<file path="src/rtl/imem_boot_loader.sv">
// imem_boot_loader: assembles a host byte stream into instruction words and
// writes them to the IMEM write port from address 0. The cpu is held in reset
// until the whole image has been written.
//
// Stream: 16-bit word count N (MSB first), then N words of DATA_WIDTH/8 bytes
// each (MSB first), then, with BOOT_CHECKSUM_EN defined, one checksum byte
// equal to the XOR of every preceding byte.
//
// Optional feature macro: BOOT_CHECKSUM_EN (undefined = no checksum stage).
//
// Ports:
//   clk, reset          clock, synchronous active-high reset
//   s_valid/s_data      byte source (transfer = s_valid & s_ready)
//   s_ready             loader can accept a byte
//   imem_we/addr/wdata  IMEM write port, one strobe per assembled word
//   cpu_reset           held high until one cycle after done rises
//   done, error         sticky load status, cleared only by reset
//   words_loaded        number of words written so far
module imem_boot_loader #(
    parameter int unsigned WIDTH      = 12,
    parameter int unsigned DATA_WIDTH = 16
) (
    input  logic                  clk,
    input  logic                  reset,
    input  logic                  s_valid,
    input  logic [7:0]            s_data,
    output logic                  s_ready,
    output logic                  imem_we,
    output logic [WIDTH-1:0]      imem_addr,
    output logic [DATA_WIDTH-1:0] imem_wdata,
    output logic                  cpu_reset,
    output logic                  done,
    output logic                  error,
    output logic [WIDTH:0]        words_loaded
);

    localparam int unsigned BPW = DATA_WIDTH / 8;
    localparam int unsigned BCW = (BPW > 1) ? $clog2(BPW) : 1;
    localparam logic [32:0] MAX_WORDS = 33'(1) << WIDTH;

    localparam logic [2:0] S_HDR_HI = 3'd0;
    localparam logic [2:0] S_HDR_LO = 3'd1;
    localparam logic [2:0] S_DATA   = 3'd2;
    localparam logic [2:0] S_DONE   = 3'd3;
    localparam logic [2:0] S_ERROR  = 3'd4;
`ifdef BOOT_CHECKSUM_EN
    localparam logic [2:0] S_CSUM   = 3'd5;
`endif

    logic [2:0]            state_q, state_d;
    logic [7:0]            hdr_hi_q, hdr_hi_d;
    logic [WIDTH:0]        n_q, n_d;
    logic [BCW-1:0]        byte_cnt_q, byte_cnt_d;
    logic [DATA_WIDTH-1:0] wbuf_q, wbuf_d;
    logic                  s_ready_q, s_ready_d;
    logic                  imem_we_q, imem_we_d;
    logic [WIDTH-1:0]      imem_addr_q, imem_addr_d;
    logic [DATA_WIDTH-1:0] imem_wdata_q, imem_wdata_d;
    logic                  cpu_reset_q, cpu_reset_d;
    logic                  done_q, done_d;
    logic                  error_q, error_d;
    logic [WIDTH:0]        words_loaded_q, words_loaded_d;
`ifdef BOOT_CHECKSUM_EN
    logic [7:0]            csum_q, csum_d;
`endif

    logic                  xfer;
    logic                  finish;
    logic [15:0]           hdr_n;
    logic [DATA_WIDTH-1:0] wbuf_shift;

    // Next-state and output computation
    always_comb begin
        xfer       = s_valid & s_ready_q;
        hdr_n      = {hdr_hi_q, s_data};
        wbuf_shift = DATA_WIDTH'({wbuf_q, s_data});
        finish     = 1'b0;

        state_d        = state_q;
        hdr_hi_d       = hdr_hi_q;
        n_d            = n_q;
        byte_cnt_d     = byte_cnt_q;
        wbuf_d         = wbuf_q;
        imem_we_d      = 1'b0;
        imem_addr_d    = imem_addr_q;
        imem_wdata_d   = imem_wdata_q;
        done_d         = done_q;
        error_d        = error_q;
        words_loaded_d = words_loaded_q;
        // Release the cpu one cycle after done so the final write lands first
        cpu_reset_d    = ~done_q;
`ifdef BOOT_CHECKSUM_EN
        csum_d         = csum_q;
`endif

        case (state_q)
            S_HDR_HI: begin
                if (xfer) begin
                    hdr_hi_d = s_data;
                    state_d  = S_HDR_LO;
                end
            end
            S_HDR_LO: begin
                if (xfer) begin
                    n_d = (WIDTH+1)'(hdr_n);
                    if (33'(hdr_n) > MAX_WORDS) begin
                        state_d = S_ERROR;
                        error_d = 1'b1;
                    end else if (hdr_n == 16'd0) begin
                        finish = 1'b1;
                    end else begin
                        state_d = S_DATA;
                    end
                end
            end
            S_DATA: begin
                if (xfer) begin
                    wbuf_d     = wbuf_shift;
                    byte_cnt_d = byte_cnt_q + BCW'(1);
                    if (byte_cnt_q == BCW'(BPW - 1)) begin
                        byte_cnt_d     = '0;
                        imem_we_d      = 1'b1;
                        imem_addr_d    = WIDTH'(words_loaded_q);
                        imem_wdata_d   = wbuf_shift;
                        words_loaded_d = words_loaded_q + (WIDTH+1)'(1);
                        if (words_loaded_d == n_q) begin
                            finish = 1'b1;
                        end
                    end
                end
            end
`ifdef BOOT_CHECKSUM_EN
            S_CSUM: begin
                if (xfer) begin
                    if (s_data == csum_q) begin
                        state_d = S_DONE;
                        done_d  = 1'b1;
                    end else begin
                        state_d = S_ERROR;
                        error_d = 1'b1;
                    end
                end
            end
`endif
            default: begin
            end
        endcase

        // Header or last word complete
        if (finish) begin
`ifdef BOOT_CHECKSUM_EN
            state_d = S_CSUM;
`else
            state_d = S_DONE;
            done_d  = 1'b1;
`endif
        end

`ifdef BOOT_CHECKSUM_EN
        // Running XOR over header and data bytes only
        if (xfer && (state_q != S_CSUM)) begin
            csum_d = csum_q ^ s_data;
        end
`endif

        s_ready_d = (state_d != S_DONE) && (state_d != S_ERROR);
    end

    // State and output registers
    always_ff @(posedge clk) begin
        if (reset) begin
            state_q        <= S_HDR_HI;
            hdr_hi_q       <= '0;
            n_q            <= '0;
            byte_cnt_q     <= '0;
            wbuf_q         <= '0;
            s_ready_q      <= 1'b0;
            imem_we_q      <= 1'b0;
            imem_addr_q    <= '0;
            imem_wdata_q   <= '0;
            cpu_reset_q    <= 1'b1;
            done_q         <= 1'b0;
            error_q        <= 1'b0;
            words_loaded_q <= '0;
`ifdef BOOT_CHECKSUM_EN
            csum_q         <= '0;
`endif
        end else begin
            state_q        <= state_d;
            hdr_hi_q       <= hdr_hi_d;
            n_q            <= n_d;
            byte_cnt_q     <= byte_cnt_d;
            wbuf_q         <= wbuf_d;
            s_ready_q      <= s_ready_d;
            imem_we_q      <= imem_we_d;
            imem_addr_q    <= imem_addr_d;
            imem_wdata_q   <= imem_wdata_d;
            cpu_reset_q    <= cpu_reset_d;
            done_q         <= done_d;
            error_q        <= error_d;
            words_loaded_q <= words_loaded_d;
`ifdef BOOT_CHECKSUM_EN
            csum_q         <= csum_d;
`endif
        end
    end

    assign s_ready      = s_ready_q;
    assign imem_we      = imem_we_q;
    assign imem_addr    = imem_addr_q;
    assign imem_wdata   = imem_wdata_q;
    assign cpu_reset    = cpu_reset_q;
    assign done         = done_q;
    assign error        = error_q;
    assign words_loaded = words_loaded_q;

endmodule
</file>
<file path="config.mk">
export PLATFORM = ihp-sg13g2
export DESIGN_NAME = imem_boot_loader
export DESIGN_NICKNAME = d
export VERILOG_FILES = /design/src/rtl/imem_boot_loader.sv
export SDC_FILE = /design/constraint.sdc
export NUM_CORES = 1
export LEC_CHECK = 0
export BUFFER_PORTS_ARGS = -buffer_cell sg13g2_buf_2
export CAP_MARGIN = 10
export CORE_ASPECT_RATIO = 0.8
export CORE_UTILIZATION = 40
export CTS_BUF_LIST = sg13g2_buf_4 sg13g2_buf_8
export DETAILED_ROUTE_END_ITERATION = 8
export PLACE_DENSITY = 0.63
export SLEW_MARGIN = 20
export SYNTH_ARGS = -nofsm -noshare
export SYNTH_HDL_FRONTEND = slang
export SYNTH_SLANG_ARGS = --single-unit
</file>
<file path="constraint.sdc">
create_clock -name clk -period 2.2 [get_ports clk]
set_input_delay 0.44 -clock clk [delete_from_list [all_inputs] [get_ports clk]]
set_output_delay 0.44 -clock clk [all_outputs]
set_load 0.05 [all_outputs]
</file>
# After elaboration in Yosys (flattened, before gate mapping)
# Index checks and enable logic that the tools add are counted.
# totals
ff_bits	79
latch_bits	0
ram_bits	0
mem_bits_ro	0
input_bits	11
out_inout_bits	46
word_cells	49
mem_count	0
# classes
n_addsub	2
n_mul	0
n_div	0
magnitude_cmp	1
n_eq_ne	5
n_shift	0
mux	15
bitwise	4
reduce_logical	9
# ops
cell	n
16-bit by 13-bit > comparator with 1-bit output, second input constant	1
16-bit logical NOT	1
3-bit two-way mux	5
13-bit by 1-bit adder with 13-bit output, second input constant	1
13-bit equality test	1
1-bit two-way mux	8
3-bit one-hot mux with 2 select lines	1
2-bit AND reduction	3
3-bit AND reduction	2
3-bit by 1-bit equality test with 1-bit output, second input constant	1
3-bit by 2-bit equality test with 1-bit output, second input constant	1
3-bit logical NOT	1
3-bit by 2-bit inequality test with 1-bit output, second input constant	1
3-bit inequality test, second input constant	1
1-bit inverter	3
3-bit OR reduction	1
1-bit one-hot mux with 2 select lines	1
1-bit adder, second input constant	1
1-bit bitwise AND	1
1-bit logical AND	1

# Depth between registers and ports, before layout
# Gate-level depths: netlist of the first run.
# logic_depth
depth_word	9
mapped_depth	8
mapped_depth_nobuf	7

# Worst setup path after synthesis of the first run
# Ideal clock, no wire load.
# synth_timing
path_type	flip-flop to flip-flop
start	register words_loaded_q[4], in the netlist words_loaded[4]
end	register s_ready_q, in the netlist s_ready
setup_ns	0.118
t_arrival_ns	1.497
required_ns	2.082
path_slack_ns	0.585
stages_incl_launch_ff	9
n_path_buf	1
period_less_slack_ns	1.615
path_cell_list	dfrbpq_1 -> buf_8 -> nand4_1 -> nor3_1 -> mux2_1 -> a21o_2 -> nor4_1 -> o21ai_1 -> and4_1
# synth_between
elab_chain_cells	9
word_cells_on_any_way	10
classes_between	add/sub (1); eq/ne (3); mux (5); reduce/logical (1)
# synth_lines
item	line	text
from (decl)	62	logic [WIDTH:0] words_loaded_q, words_loaded_d;
from (signal assigned)	201	words_loaded_q <= words_loaded_d;
13-bit by 1-bit adder with 13-bit output (*)	125	words_loaded_d = words_loaded_q + (WIDTH+1)'(1);
13-bit equality test (*)	126	if (words_loaded_d == n_q) begin
1-bit two-way mux (*)	126	
1-bit two-way mux (*)	120	if (byte_cnt_q == BCW'(BPW - 1)) begin
1-bit two-way mux (*)	117	if (xfer) begin
1-bit one-hot mux with 2 select lines (*)	96	case (state_q)
3-bit two-way mux (*)	150	if (finish) begin
3-bit by 2-bit inequality test with 1-bit output or 3-bit inequality test (tied branches)	166	s_ready_d = (state_d != S_DONE) && (state_d != S_ERROR);
1-bit logical AND (*)	166	
to (signal assigned)	194	s_ready_q <= s_ready_d;
to (decl)	55	logic s_ready_q, s_ready_d;
# Every way passes the cells marked *; elsewhere a longest branch is shown, timed or not.
# A chain may end at the register's enable or synchronous reset.

# Worst setup path in the final report of the first run
# layout_timing
start	register words_loaded_q[3], in the netlist words_loaded[3]
end	register s_ready_q, in the netlist s_ready
# The elaborated chain is that of the path after synthesis.

==> results of run 1 <==
## worst max-delay path by stage
stage,from,end,slack (ns),depth (start not counted)
floorplan,words_loaded[4]$_SDFFE_PP0P_,s_ready$_SDFF_PP0_,0.59,8
CTS,words_loaded[3]$_SDFFE_PP0P_,s_ready$_SDFF_PP0_,0.40,7
global route,words_loaded[3]$_SDFFE_PP0P_,s_ready$_SDFF_PP0_,0.24,7
global placement,s_valid,words_loaded[10]$_SDFFE_PP0P_,0.45,9
finish,words_loaded[3]$_SDFFE_PP0P_,s_ready$_SDFF_PP0_,0.43,7
detailed placement,words_loaded[3]$_SDFFE_PP0P_,s_ready$_SDFF_PP0_,0.42,7
## Yosys cell counts (all sizes together) (4+ instances only)
library cell / instances / area, µm²
and2: 7 / 63.5
nor3: 5 / 52.6
xnor2: 12 / 174
nand2b: 13 / 118
mux2: 5 / 92.5
nor2b: 5 / 45.4
a21oi: 64 / 581
nand3: 7 / 63.5
nand4: 4 / 43.5
xor2: 11 / 160
o21ai: 5 / 45.4
nor4: 6 / 65.3
dfrbpq: 79 / 3870
nand2: 119 / 864
nor2: 28 / 207
buf: 23 / 183
nand3b: 4 / 50.8
inv: 7 / 38.1
## flip-flops by register name, summed over array words and instances, names as in the netlist
signal and cells:
cpu_reset 1, byte_cnt_q 1, wbuf_q 8, words_loaded 13, imem_wdata 16, state_q 3, done 1, error 1
imem_addr 12, hdr_hi_q 8, n_q 13, s_ready 1, imem_we 1
## power groups by stage
| stage | sequential, µW | clock, µW | combinational (µW) |
|---|---|---|---|
| finish | 1970 | 930 | 90.4 |
| global route | 1970 | 1020 | 104 |
| CTS | 1970 | 955 | 89.0 |
| detailed placement | 1990 | 0 | 88.8 |
| global placement | 1990 | 0 | 87.4 |
| floorplan | 1990 | 0 | 56.6 |
## cell families after synthesis
| family | count (synthesis) |
|---|---|
| and+or+nand+nor | 208 |
| DFF | 79 |
| AOI/OAI and AO/OA | 73 |
| buffers and inverters | 30 |
| xor gates and xnor gates | 23 |
| muxes | 5 |
| other | 1 |
## layer usage
layer / wire, µm / vias to the layer above
Metal1: - / 1702
Metal5: 0 / -
Metal4: 274 / 0
Metal3: 5670 / 49
Metal2: 6630 / 1331
## final cells by class
cell class,instances,area (µm²)
clock inverter,1,5.44
multi-input combinational,309,2810
tie,79,573
inverter,7,38.1
fill,1008,8130
timing repair buffer,92,777
sequential,79,3870
clock buffer,17,401
## through the flow
step	hold slack, ns	utilization, %	cell area, µm²	instances	power (µW)
2_1_floorplan	0.273	-	7470	497	2040
3_3_place_gp	0.279	48.6	8070	566	2070
3_5_place_dp	0.284	48.6	8070	566	2080
4_1_cts	0.291	51.0	8470	584	3010
5_1_grt	0.312	51.0	8470	584	3090
6_report	0.284	51.0	8470	584	2990
## worst register-to-register path: cells and delay by family (launching register included)
kind | cells | stage delay [ns]
AO/OA/AOI/OAI | 2 | 0.31
multiplexers | 1 | 0.20
AND/OR/NAND/NOR | 4 | 0.87
flip-flops | 1 | 0.27
==> impl_results.md, run 1 <==
- Status: finished, violations left
- Violations in the final reports: max-fanout violations
- Clock skew: 0.00338 ns
- Max FO, Critical Path: 8
- H-tree depth: 4
- Grt Metal2 use: 15.5%
- Final number of setup-violating endpoints: 0
- Total Neg Setup Slack: 0 ns
- XOR/XNOR Fraction of Synth Area: 4.83%
- Max VDD drop: 4.54 mV
- Worst R2R Start: words_loaded[3]$_SDFFE_PP0P_
- Net Sw Power: 437 µW
- Total congestion overflow: 0
- Final hold violations: 0
- CP startpoint kind: register
- Worst reg2reg setup slack: 0.43 ns
- R2r endpoint: s_ready$_SDFF_PP0_
- Tmin final: 1.77 ns
- Standard cell with the maximum stage delay on the critical path: sg13g2_nand4_1
- Area growth, synth to finish: 22.7%
- Comb pwr share: 3.0%
- Most used cells in the layout excluding fill and tap cells: sg13g2_nand2_1, sg13g2_dfrbpq_1, sg13g2_tiehi
- Port Buffer Count: 56
- Upper clock frequency limit: 566 MHz
- Area share of and/or/nand/nor cells after synthesis: 24.7%
- Floorplan die height: 153 µm
- Post-CTS Resized: 0
- Count of unresolved DRC violations after routing: 0
- Register clock-pin slew on the reported worst setup and hold paths: 0.03 ns
- Number of rows in the core area: 30
- Area of the die: 27,700 µm²
- Antenna diode count: 0
- Fraction of power consumed by sequential logic: 65.9%
- Arrival time worst endpoint: 1.88 ns
- Stage delay of the slowest cell on the critical path: 0.37 ns
- Number of iterations in the first detailed-routing pass: 4
- Internal power of the cells: 2550 µW
- I/O pins: 57
- HPWL reported at the end of detailed placement: 9810 µm
- Most common library cell in the layout ignoring fill and taps: sg13g2_nand2_1
- Share of layout cells above drive strength 1: 13.4%
- Number of DRC violations after detailed-routing iteration 0: 195
- Worst Hold Path EP: cpu_reset$_SDFF_PP1_
- Routed len/inst: 21.5 µm
- Number of nets with antenna violations after detailed routing: 0
- Per-instance average area after synthesis: 16.5 µm²
- Crit path setup slack, layout: 0.434 ns
- Number of max-fanout violations in the final report: 1
- DP Worst Slack: 0.424 ns
- Required time at the worst-slack endpoint: 2.31 ns
- Vias after detailed routing: 3,082
- Share of the clock period used by the worst path after layout: 80.3%
- Number of buffers added by the clock tree synthesis step: 17
- Global router's overall resource usage: 6.47%
- Proportion of total power due to net switching: 14.6%
- Clk Latency, worst-skew pair: 0.22 ns
- Maximum clock path buffer count: 2
- Reg2reg path depth: 7
- Clock tree root buffer cell: sg13g2_buf_8
- Post-CTS setup buffer count: 0
- Total wirelength of the detailed-routed design: 12,600 µm
- Hold-fix buffers at CTS: 0
- Crit Path Category: reg2reg
- Most instantiated flip-flop cell in the synthesis netlist: sg13g2_dfrbpq_1
- Clk pwr share: 31.1%
- Maximum capacitance violations: 0
- Worst slew margin relative to its limit: 85.1%
- Horizontal die dimension: 182 µm
- TritonCTS clock tree: built
- Via density: 5.28
- Num tapcells: 0
- Fraction of the mapped netlist area in compound gates: 9.82%
- Number of global-route vias before repair: 3,292
- Cell depth of the worst min-delay path: 1
- Kind of capture point of the worst setup path: register
- Routability-driven placement congestion ratio: 0.466
- Post-synthesis cell count: 419
- Final count of pins violating max slew: 0
- Nets: 596
- Number of synthesized register bits: 79
- Clock sink total: 79
- Static leakage power: 0.532 µW
- Power Dens Cells: 353 nW/µm²
- Sum of buffers and inverters on the critical path: 0
- Global-route Metal4 utilization: 0.0810%
- Combinational family with the most area after synthesis: simple AND/OR/NAND/NOR gates
- First-pass GRT wire length: 20,700 µm
- Metal3 track demand over resource: 10.8%
- Initial antenna violation count: 0
- Largest net degree at the start of global routing: 17
- Synthesized cell area: 6910 µm²
- Core area: 16,600 µm²
- Origin of the worst min-delay path: done$_SDFFE_PP0P_
- Number of different library cells in the post-synthesis netlist: 32
- Starting utilization of the core area: 41.6%
- Critical Path, Cell by Cell: nand4_1 > nor3_1 > mux2_1 > a21o_2 > nor4_1 > o21ai_1 > and4_1
- Cell family with most CP delay: simple AND/OR/NAND/NOR gates
- Class of the tightest hold or removal check: reg2reg
- Warnings, synthesis: 1
- Portion of netlist area occupied by mux cells: 1.34%
- Tightest Pin Transition: 0.374 ns
- Share of the yosys chip area belonging to registers: 56.0%
- RSZ-0062 raised after global routing: no
- Routing layer with the top usage in global route: Metal2
Note: power is estimated with default switching activity, not from simulation.
==> run 2, diff against run 1 <==
--- a/config.mk
+++ b/config.mk
@@ -5,13 +5,14 @@
 export SDC_FILE = /design/constraint.sdc
 export NUM_CORES = 1
 export LEC_CHECK = 0
+export ABC_AREA = 1
 export BUFFER_PORTS_ARGS = -buffer_cell sg13g2_buf_2
 export CAP_MARGIN = 10
 export CORE_ASPECT_RATIO = 0.8
 export CORE_UTILIZATION = 40
 export CTS_BUF_LIST = sg13g2_buf_4 sg13g2_buf_8
 export DETAILED_ROUTE_END_ITERATION = 8
-export PLACE_DENSITY = 0.63
+export PLACE_DENSITY = 0.66
 export SLEW_MARGIN = 20
 export SYNTH_ARGS = -nofsm -noshare
 export SYNTH_HDL_FRONTEND = slang
==> constraint.sdc (replaced) <==
create_clock -name clk -period 1.5 [get_ports clk]
set_input_delay 0.3 -clock clk [delete_from_list [all_inputs] [get_ports clk]]
set_output_delay 0.3 -clock clk [all_outputs]
set_load 0.05 [all_outputs]
==> run 2 against run 1 <==
Effect of this change: highest routed layer is now Metal5; largest cell class unchanged; largest power group unchanged; first-iteration DRC count shrank 45%; fmax is 7.9% higher; the flow finishes with violations (max-fanout violations, negative setup slack); critical path type unchanged; combinational power increased by 78%; sequential cell count did not move; power is 50% higher.
==> impl_results.md, run 2 <==
- Number of flip-flops under the largest register name: 16
- Fraction of power consumed by sequential logic: 64.6%
- Via density: 4.93
- Dominant cell by count in the synthesized netlist: sg13g2_nand2_1
- Class of the tightest hold or removal check: in2reg
- Number of DRC violations after detailed-routing iteration 0: 107
- Final hold violations: 0
- I/O pins: 57
- Share of the clock period used by the worst path after layout: 109%
- Port Buffer Count: 56
- # fillers: 945
- Tightest Pin Transition: 0.189 ns
- Clock skew: 0.00410 ns
- Fraction of the core area covered by cells at the end of the flow: 55.2%
- Metal3 track demand over resource: 10.9%
- Routability-driven placement congestion ratio: 0.478
- Internal power of the cells: 3800 µW
- Core area: 15,700 µm²
- Most instantiated flip-flop cell in the synthesis netlist: sg13g2_dfrbpq_1
- Register cell area after layout: 3880 µm²
- Global router's overall resource usage: 6.52%
- Wire length on Metal2: 6510 µm
- Final number of setup-violating endpoints: 4
- Num tapcells: 0
- Number of buffers added by the clock tree synthesis step: 17
- Cell family with most CP delay: simple AND/OR/NAND/NOR gates
- Multi-input gate area: 2320 µm²
- Max VDD drop: 5.55 mV
- Warnings, synthesis: 1
- Critical Path, Cell by Cell: nand2_2 > nor3_2 > nand3_1 > buf_4 > nor3_2 > nand3_1 > o21ai_1 > nand2_1 > xnor2_1 > nand3_1 > nand2_1 > nand2_2 > nand2_1 > nand2_2 > nor2b_2 > nor2_1
- Biggest area contributors in the synthesized netlist: sg13g2_dfrbpq_1, sg13g2_nand2_1, sg13g2_o21ai_1
- Clk pwr share: 31.8%
- First-pass GRT wire length: 19,900 µm
- Routing layer with the top usage in global route: Metal2
- Floorplan die height: 150 µm
- Required time at the worst-slack endpoint: 1.61 ns
- Top post-synthesis cells by count: sg13g2_nand2_1, sg13g2_dfrbpq_1, sg13g2_o21ai_1
- TritonCTS clock tree: built
- Total congestion overflow: 0
- Starting utilization of the core area: 42.0%
- Clock tree root buffer cell: sg13g2_buf_8
- Upper clock frequency limit: 611 MHz
- Most common library cell in the layout ignoring fill and taps: sg13g2_nand2_1
- Number of synthesized register bits: 79
- Arrival time worst endpoint: 1.75 ns
- Worst slew margin relative to its limit: 92.5%
- Number of rows in the core area: 29
- Share of layout cells above drive strength 1: 16.1%
- Area of the die: 26,700 µm²
- Maximum capacitance violations: 0
- Synthesized cell area: 6580 µm²
- Register clock-pin slew on the reported worst setup and hold paths: 0.03 ns
- Clk Latency, worst-skew pair: 0.23 ns
- Area share of the largest cell type after synthesis: 58.8%
- Share of the yosys chip area belonging to registers: 58.8%
- Proportion of total power due to net switching: 15.5%
- Max FO, Critical Path: 4
- DP Worst Slack: -0.145 ns
- RSZ-0062 raised after global routing: yes
- Kind of capture point of the worst setup path: register
- Vias after detailed routing: 3,159
- Horizontal die dimension: 178 µm
- Status: finished, violations left
- Grt Metal2 use: 15.6%
- Static leakage power: 0.468 µW
- Largest net degree at the start of global routing: 17
- Initial antenna violation count: 0
- Routed len/inst: 18.8 µm
- Most used cells in the layout excluding fill and tap cells: sg13g2_nand2_1, sg13g2_tiehi, sg13g2_o21ai_1, sg13g2_dfrbpq_1, sg13g2_inv_1
- Stage delay of the slowest cell on the critical path: 0.20 ns
- CP startpoint kind: register
- Metal4 wire len: 128 µm
- Net Sw Power: 699 µW
- Number of different library cells in the post-synthesis netlist: 20
- Sum of buffers and inverters on the critical path: 1
- Nets: 639
- Metal3 wire len: 5430 µm
- Clock sink total: 79
- Final count of pins violating max slew: 0
- Global-route Metal4 utilization: 0%
- Number of iterations in the first detailed-routing pass: 4
- Cell accounting for the most synthesized area: sg13g2_dfrbpq_1
- Per-instance average area after synthesis: 15.9 µm²
- Standard cell with the maximum stage delay on the critical path: sg13g2_dfrbpq_2
- Crit Path Category: reg2reg
- Number of nets with antenna violations after detailed routing: 0
- Antenna diode count: 0
- Number of max-fanout violations in the final report: 1
- Number of global-route vias before repair: 3,345
- Comb pwr share: 3.6%
- Post-synthesis cell count: 415
- Violations in the final reports: max-fanout violations, negative setup slack
- Maximum clock path buffer count: 2
- Total wirelength of the detailed-routed design: 12,100 µm
- Count of unresolved DRC violations after routing: 0
- Crit path setup slack, layout: -0.137 ns
- Power Dens Cells: 520 nW/µm²
- Area growth, synth to finish: 31.5%
- H-tree depth: 4
- Tmin final: 1.64 ns
- HPWL reported at the end of detailed placement: 9740 µm
-- run 2: area by class of cell --
cell class / instances / share of cell area (%)
Clock buffer: 17 / 4.63
Clock inverter: 15 / 0.944
Inverter: 54 / 3.42
Tie cell: 79 / 6.63
Timing Repair Buffer: 131 / 12.7
Sequential cell: 79 / 44.8
Multi-Input combinational cell: 266 / 26.8
-- run 2: cells by family (layout without fill, tap and decap cells) --
family	count (synthesis)	after routing	synth area share, %
DFF	79	79	58.8
and+or+nand+nor	150	150	18.3
buffers and inverters	69	217	6.15
other	1	79	0.110
AOI/OAI and AO/OA	108	108	14.9
xor gates and xnor gates	8	8	1.76
-- run 2: path summary, 6_finish.rpt --
| kind | start | endpoint | slack, ns | cells past startpoint |
|---|---|---|---|---|
| max | words_loaded[0]$_SDFFE_PP0P_ | s_ready$_SDFF_PP0_ | -0.14 | 16 |
| min | reset | state_q[0]$_SDFF_PP0_ | 0.25 | 2 |
| max reg2reg | words_loaded[0]$_SDFFE_PP0P_ | s_ready$_SDFF_PP0_ | -0.14 | 16 |
| min reg2reg | imem_addr[1]$_SDFFE_PP0P_ | imem_addr[1]$_SDFFE_PP0P_ | 0.29 | 2 |
-- run 2: metal layers --
layer,vias up,part of all wire [%]
Metal1,1774,-
Metal4,2,1.1
Metal5,-,0.075
Metal3,33,45
Metal2,1350,54
-- run 2: per-stage QoR --
stage / total power, µW / hold slack (ns) / instance area, µm² / std cells / TNS, ns
final: 4500 / 0.252 / 8650 / 641 / -0.516
after global routing: 4640 / 0.240 / 8650 / 641 / -1.18
after CTS: 4530 / 0.241 / 8630 / 641 / -0.561
after detailed placement: 3090 / 0.280 / 8140 / 608 / -0.541
after global placement: 3090 / 0.276 / 8140 / 608 / -0.318
after floorplan: 3040 / 0.269 / 7150 / 493 / -0.286
-- run 2: timing repair --
action,4_1_cts,5_1_grt
setup buffers,1,0
hold buffers,0,0
pin swaps,1,1
endpoints found under the setup margin,4,4
resized for setup,1,5
-- run 2: power by group through the flow --
stage | logic (µW) | clock network [µW] | registers, µW
global placement | 155 | 0 | 2930
finish | 161 | 1430 | 2910
global route | 186 | 1550 | 2910
floorplan | 101 | 0 | 2930
CTS | 159 | 1460 | 2910
detailed placement | 158 | 0 | 2930
==> run 3, diff against run 2 <==
--- a/config.mk
+++ b/config.mk
@@ -9,10 +9,10 @@
 export BUFFER_PORTS_ARGS = -buffer_cell sg13g2_buf_2
 export CAP_MARGIN = 10
 export CORE_ASPECT_RATIO = 0.8
-export CORE_UTILIZATION = 40
+export CORE_UTILIZATION = 45
 export CTS_BUF_LIST = sg13g2_buf_4 sg13g2_buf_8
 export DETAILED_ROUTE_END_ITERATION = 8
-export PLACE_DENSITY = 0.66
+export PLACE_DENSITY = 0.73
 export SLEW_MARGIN = 20
 export SYNTH_ARGS = -nofsm -noshare
 export SYNTH_HDL_FRONTEND = slang
==> run 3 against run 2 <==
Effect of this change: the run still ends with max-fanout violations, negative setup slack unresolved; worst setup slack got worse by 0.057 ns; critical path depth decreased by 2; combinational power about the same; count of clock-buffer cells in the layout unchanged; cell area increased by 0.38%; clock power about the same; sequential cell count unchanged; routed wire length increased by 4.2%; sequential share of layout area decreased by 0.17 points; sequential power about the same; critical endpoint is now done$_SDFFE_PP0P_; largest cell class unchanged.
==> impl_results.md, run 3 (synthesized netlist as in run 2, its figures left out) <==
- Status: finished, violations left
- Violations in the final reports: max-fanout violations, negative setup slack
- Kind of capture point of the worst setup path: register
- Crit path setup slack, layout: -0.194 ns
- First-pass GRT wire length: 20,000 µm
- Required time at the worst-slack endpoint: 1.71 ns
- Share of layout cells above drive strength 1: 15.1%
- Number of buffers added by the clock tree synthesis step: 17
- Worst hold slack across all endpoints: 0.137 ns
- Number of nets with antenna violations after detailed routing: 0
- Num tapcells: 0
- Maximum capacitance violations: 0
- Floorplan die height: 143 µm
- Nets: 645
- Class of the tightest hold or removal check: in2reg
- CP startpoint kind: register
- Non-filler cells, final: 647
- Largest net degree at the start of global routing: 17
- Clock sink total: 79
- Area growth, synth to finish: 32.0%
- Arrival time worst endpoint: 1.91 ns
- Max VDD drop: 7.07 mV
- Routed len/inst: 19.5 µm
- Global router's overall resource usage: 7.35%
- Power Dens Cells: 517 nW/µm²
- Horizontal die dimension: 170 µm
- Starting utilization of the core area: 46.1%
- Number of DRC violations after detailed-routing iteration 0: 141
- Cell family with most CP delay: simple AND/OR/NAND/NOR gates
- Tmin final: 1.69 ns
- Stage delay of the slowest cell on the critical path: 0.20 ns
- Final number of setup-violating endpoints: 4
- Antenna diode count: 0
- HPWL reported at the end of detailed placement: 10,000 µm
- TritonCTS clock tree: built
- Total wirelength of the detailed-routed design: 12,600 µm
- Vias after detailed routing: 3,237
- Core area: 14,300 µm²
- Cell count after placement: 605
- Most used cells in the layout excluding fill and tap cells: sg13g2_nand2_1, sg13g2_tiehi, sg13g2_o21ai_1, sg13g2_dfrbpq_1, sg13g2_buf_1
- Metal3 wire len: 5530 µm
- Clk Latency, worst-skew pair: 0.34 ns
- Count of unresolved DRC violations after routing: 0
- Upper clock frequency limit: 590 MHz
- Register clock-pin slew on the reported worst setup and hold paths: 0.04 ns
- Metal4 wire len: 275 µm
- Maximum clock path buffer count: 2
- Sum of buffers and inverters on the critical path: 3
- Clock tree root buffer cell: sg13g2_buf_4
- Max FO, Critical Path: 4
- Wire length on Metal2: 6790 µm
- Number of iterations in the first detailed-routing pass: 4
- Critical Path, Cell by Cell: nand3_1 > nor3_2 > nand4_1 > buf_4 > nor3_2 > nand3_1 > buf_1 > nand2_2 > xnor2_1 > nand3_1 > nand2_1 > nand2_2 > buf_2 > o21ai_1
- Number of max-fanout violations in the final report: 1
- Standard cell with the maximum stage delay on the critical path: sg13g2_dfrbpq_2
- Initial antenna violation count: 0
- Total congestion overflow: 0
- Number of flip-flops under the largest register name: 16
- Tightest Pin Transition: 0.214 ns
- Routability-driven placement congestion ratio: 0.495
- Final count of pins violating max slew: 0
- Share of the clock period used by the worst path after layout: 113%
- Most common library cell in the layout ignoring fill and taps: sg13g2_nand2_1
- I/O pins: 57
- Final hold violations: 0
- Via density: 5.00
- Number of rows in the core area: 28
- Number of global-route vias before repair: 3,327
- Worst slew margin relative to its limit: 91.4%
- PnR Total Power: 4490 µW
- Port Buffer Count: 56
- Most frequent cell on the critical path: sg13g2_nand3_1
- H-tree depth: 4
- Static leakage power: 0.388 µW
- Crit Path Category: reg2reg
- RSZ-0062 raised after global routing: yes
- Area of the die: 24,400 µm²
- Clock skew: 0.00395 ns
==> run 3: cell count changes in the layout (fill, tap and decap cells not counted), moves of 2 or more <==
| cell | before | now |
|---|---|---|
| sg13g2_buf_4 | 3 | 6 |
| sg13g2_nor2_1 | 16 | 18 |
| sg13g2_buf_1 | 64 | 73 |
| sg13g2_buf_2 | 63 | 58 |
| sg13g2_nor2_2 | 2 | 0 |
==> run 3: layout make-up <==
| class | count | area, µm² |
|---|---|---|
| clock buffer | 17 | 392 |
| clock inverter | 15 | 81.6 |
| fill | 781 | 5590 |
| inverter | 54 | 296 |
| multi-input combinational | 266 | 2310 |
| sequential | 79 | 3880 |
| tie | 79 | 573 |
| timing repair buffer | 137 | 1150 |
==> run 3: timing repair <==
item / CTS / global route
pin swaps: 1 / 0
endpoints found under the setup margin: 4 / 6
hold buffers: 0 / 0
resized for setup: 3 / 1
setup buffers: 7 / 4
==> run 3: worst reg2reg max path, stage delays in order, from the launching register on <==
cell and delay (ns):
sg13g2_dfrbpq_2 0.20, sg13g2_nand3_1 0.12, sg13g2_nor3_2 0.10, sg13g2_nand4_1 0.12, sg13g2_buf_4 0.11, sg13g2_nor3_2 0.14
sg13g2_nand3_1 0.14, sg13g2_buf_1 0.11, sg13g2_nand2_2 0.05, sg13g2_xnor2_1 0.09, sg13g2_nand3_1 0.10, sg13g2_nand2_1 0.05
sg13g2_nand2_2 0.07, sg13g2_buf_2 0.10, sg13g2_o21ai_1 0.07
==> run 3: path summary, 6_finish.rpt <==
| check | start | end | slack (ns) | cells past startpoint |
|---|---|---|---|---|
| max | words_loaded[0]$_SDFFE_PP0P_ | done$_SDFFE_PP0P_ | -0.19 | 14 |
| min | reset | state_q[1]$_SDFF_PP0_ | 0.14 | 2 |
| max reg2reg | words_loaded[0]$_SDFFE_PP0P_ | done$_SDFFE_PP0P_ | -0.19 | 14 |
| min reg2reg | imem_addr[2]$_SDFFE_PP0P_ | imem_addr[2]$_SDFFE_PP0P_ | 0.29 | 2 |
==> run 3: stage by stage <==
step	cell area (µm²)	util [%]	TNS, ns	worst slack, ns
2_1_floorplan	7150	-	-0.286	-0.140
5_1_grt	8690	60.8	-1.44	-0.383
3_3_place_gp	8120	56.9	-0.200	-0.0569
4_1_cts	8660	60.7	-0.509	-0.133
3_5_place_dp	8120	56.9	-0.559	-0.146
6_report	8690	60.8	-0.741	-0.194
==> run 3: where the power goes <==
part	switching, µW	internal [µW]
clock network	585	835
registers	12.9	2890
logic	115	48.5
total	713	3770
==> run 3: metal layers <==
metal,track usage (%),vias up,part of all wire [%]
Metal5,0,-,0
Metal4,0,0,2.2
Metal3,11.8,57,44
Metal2,18.4,1400,54
Metal1,-,1780,-
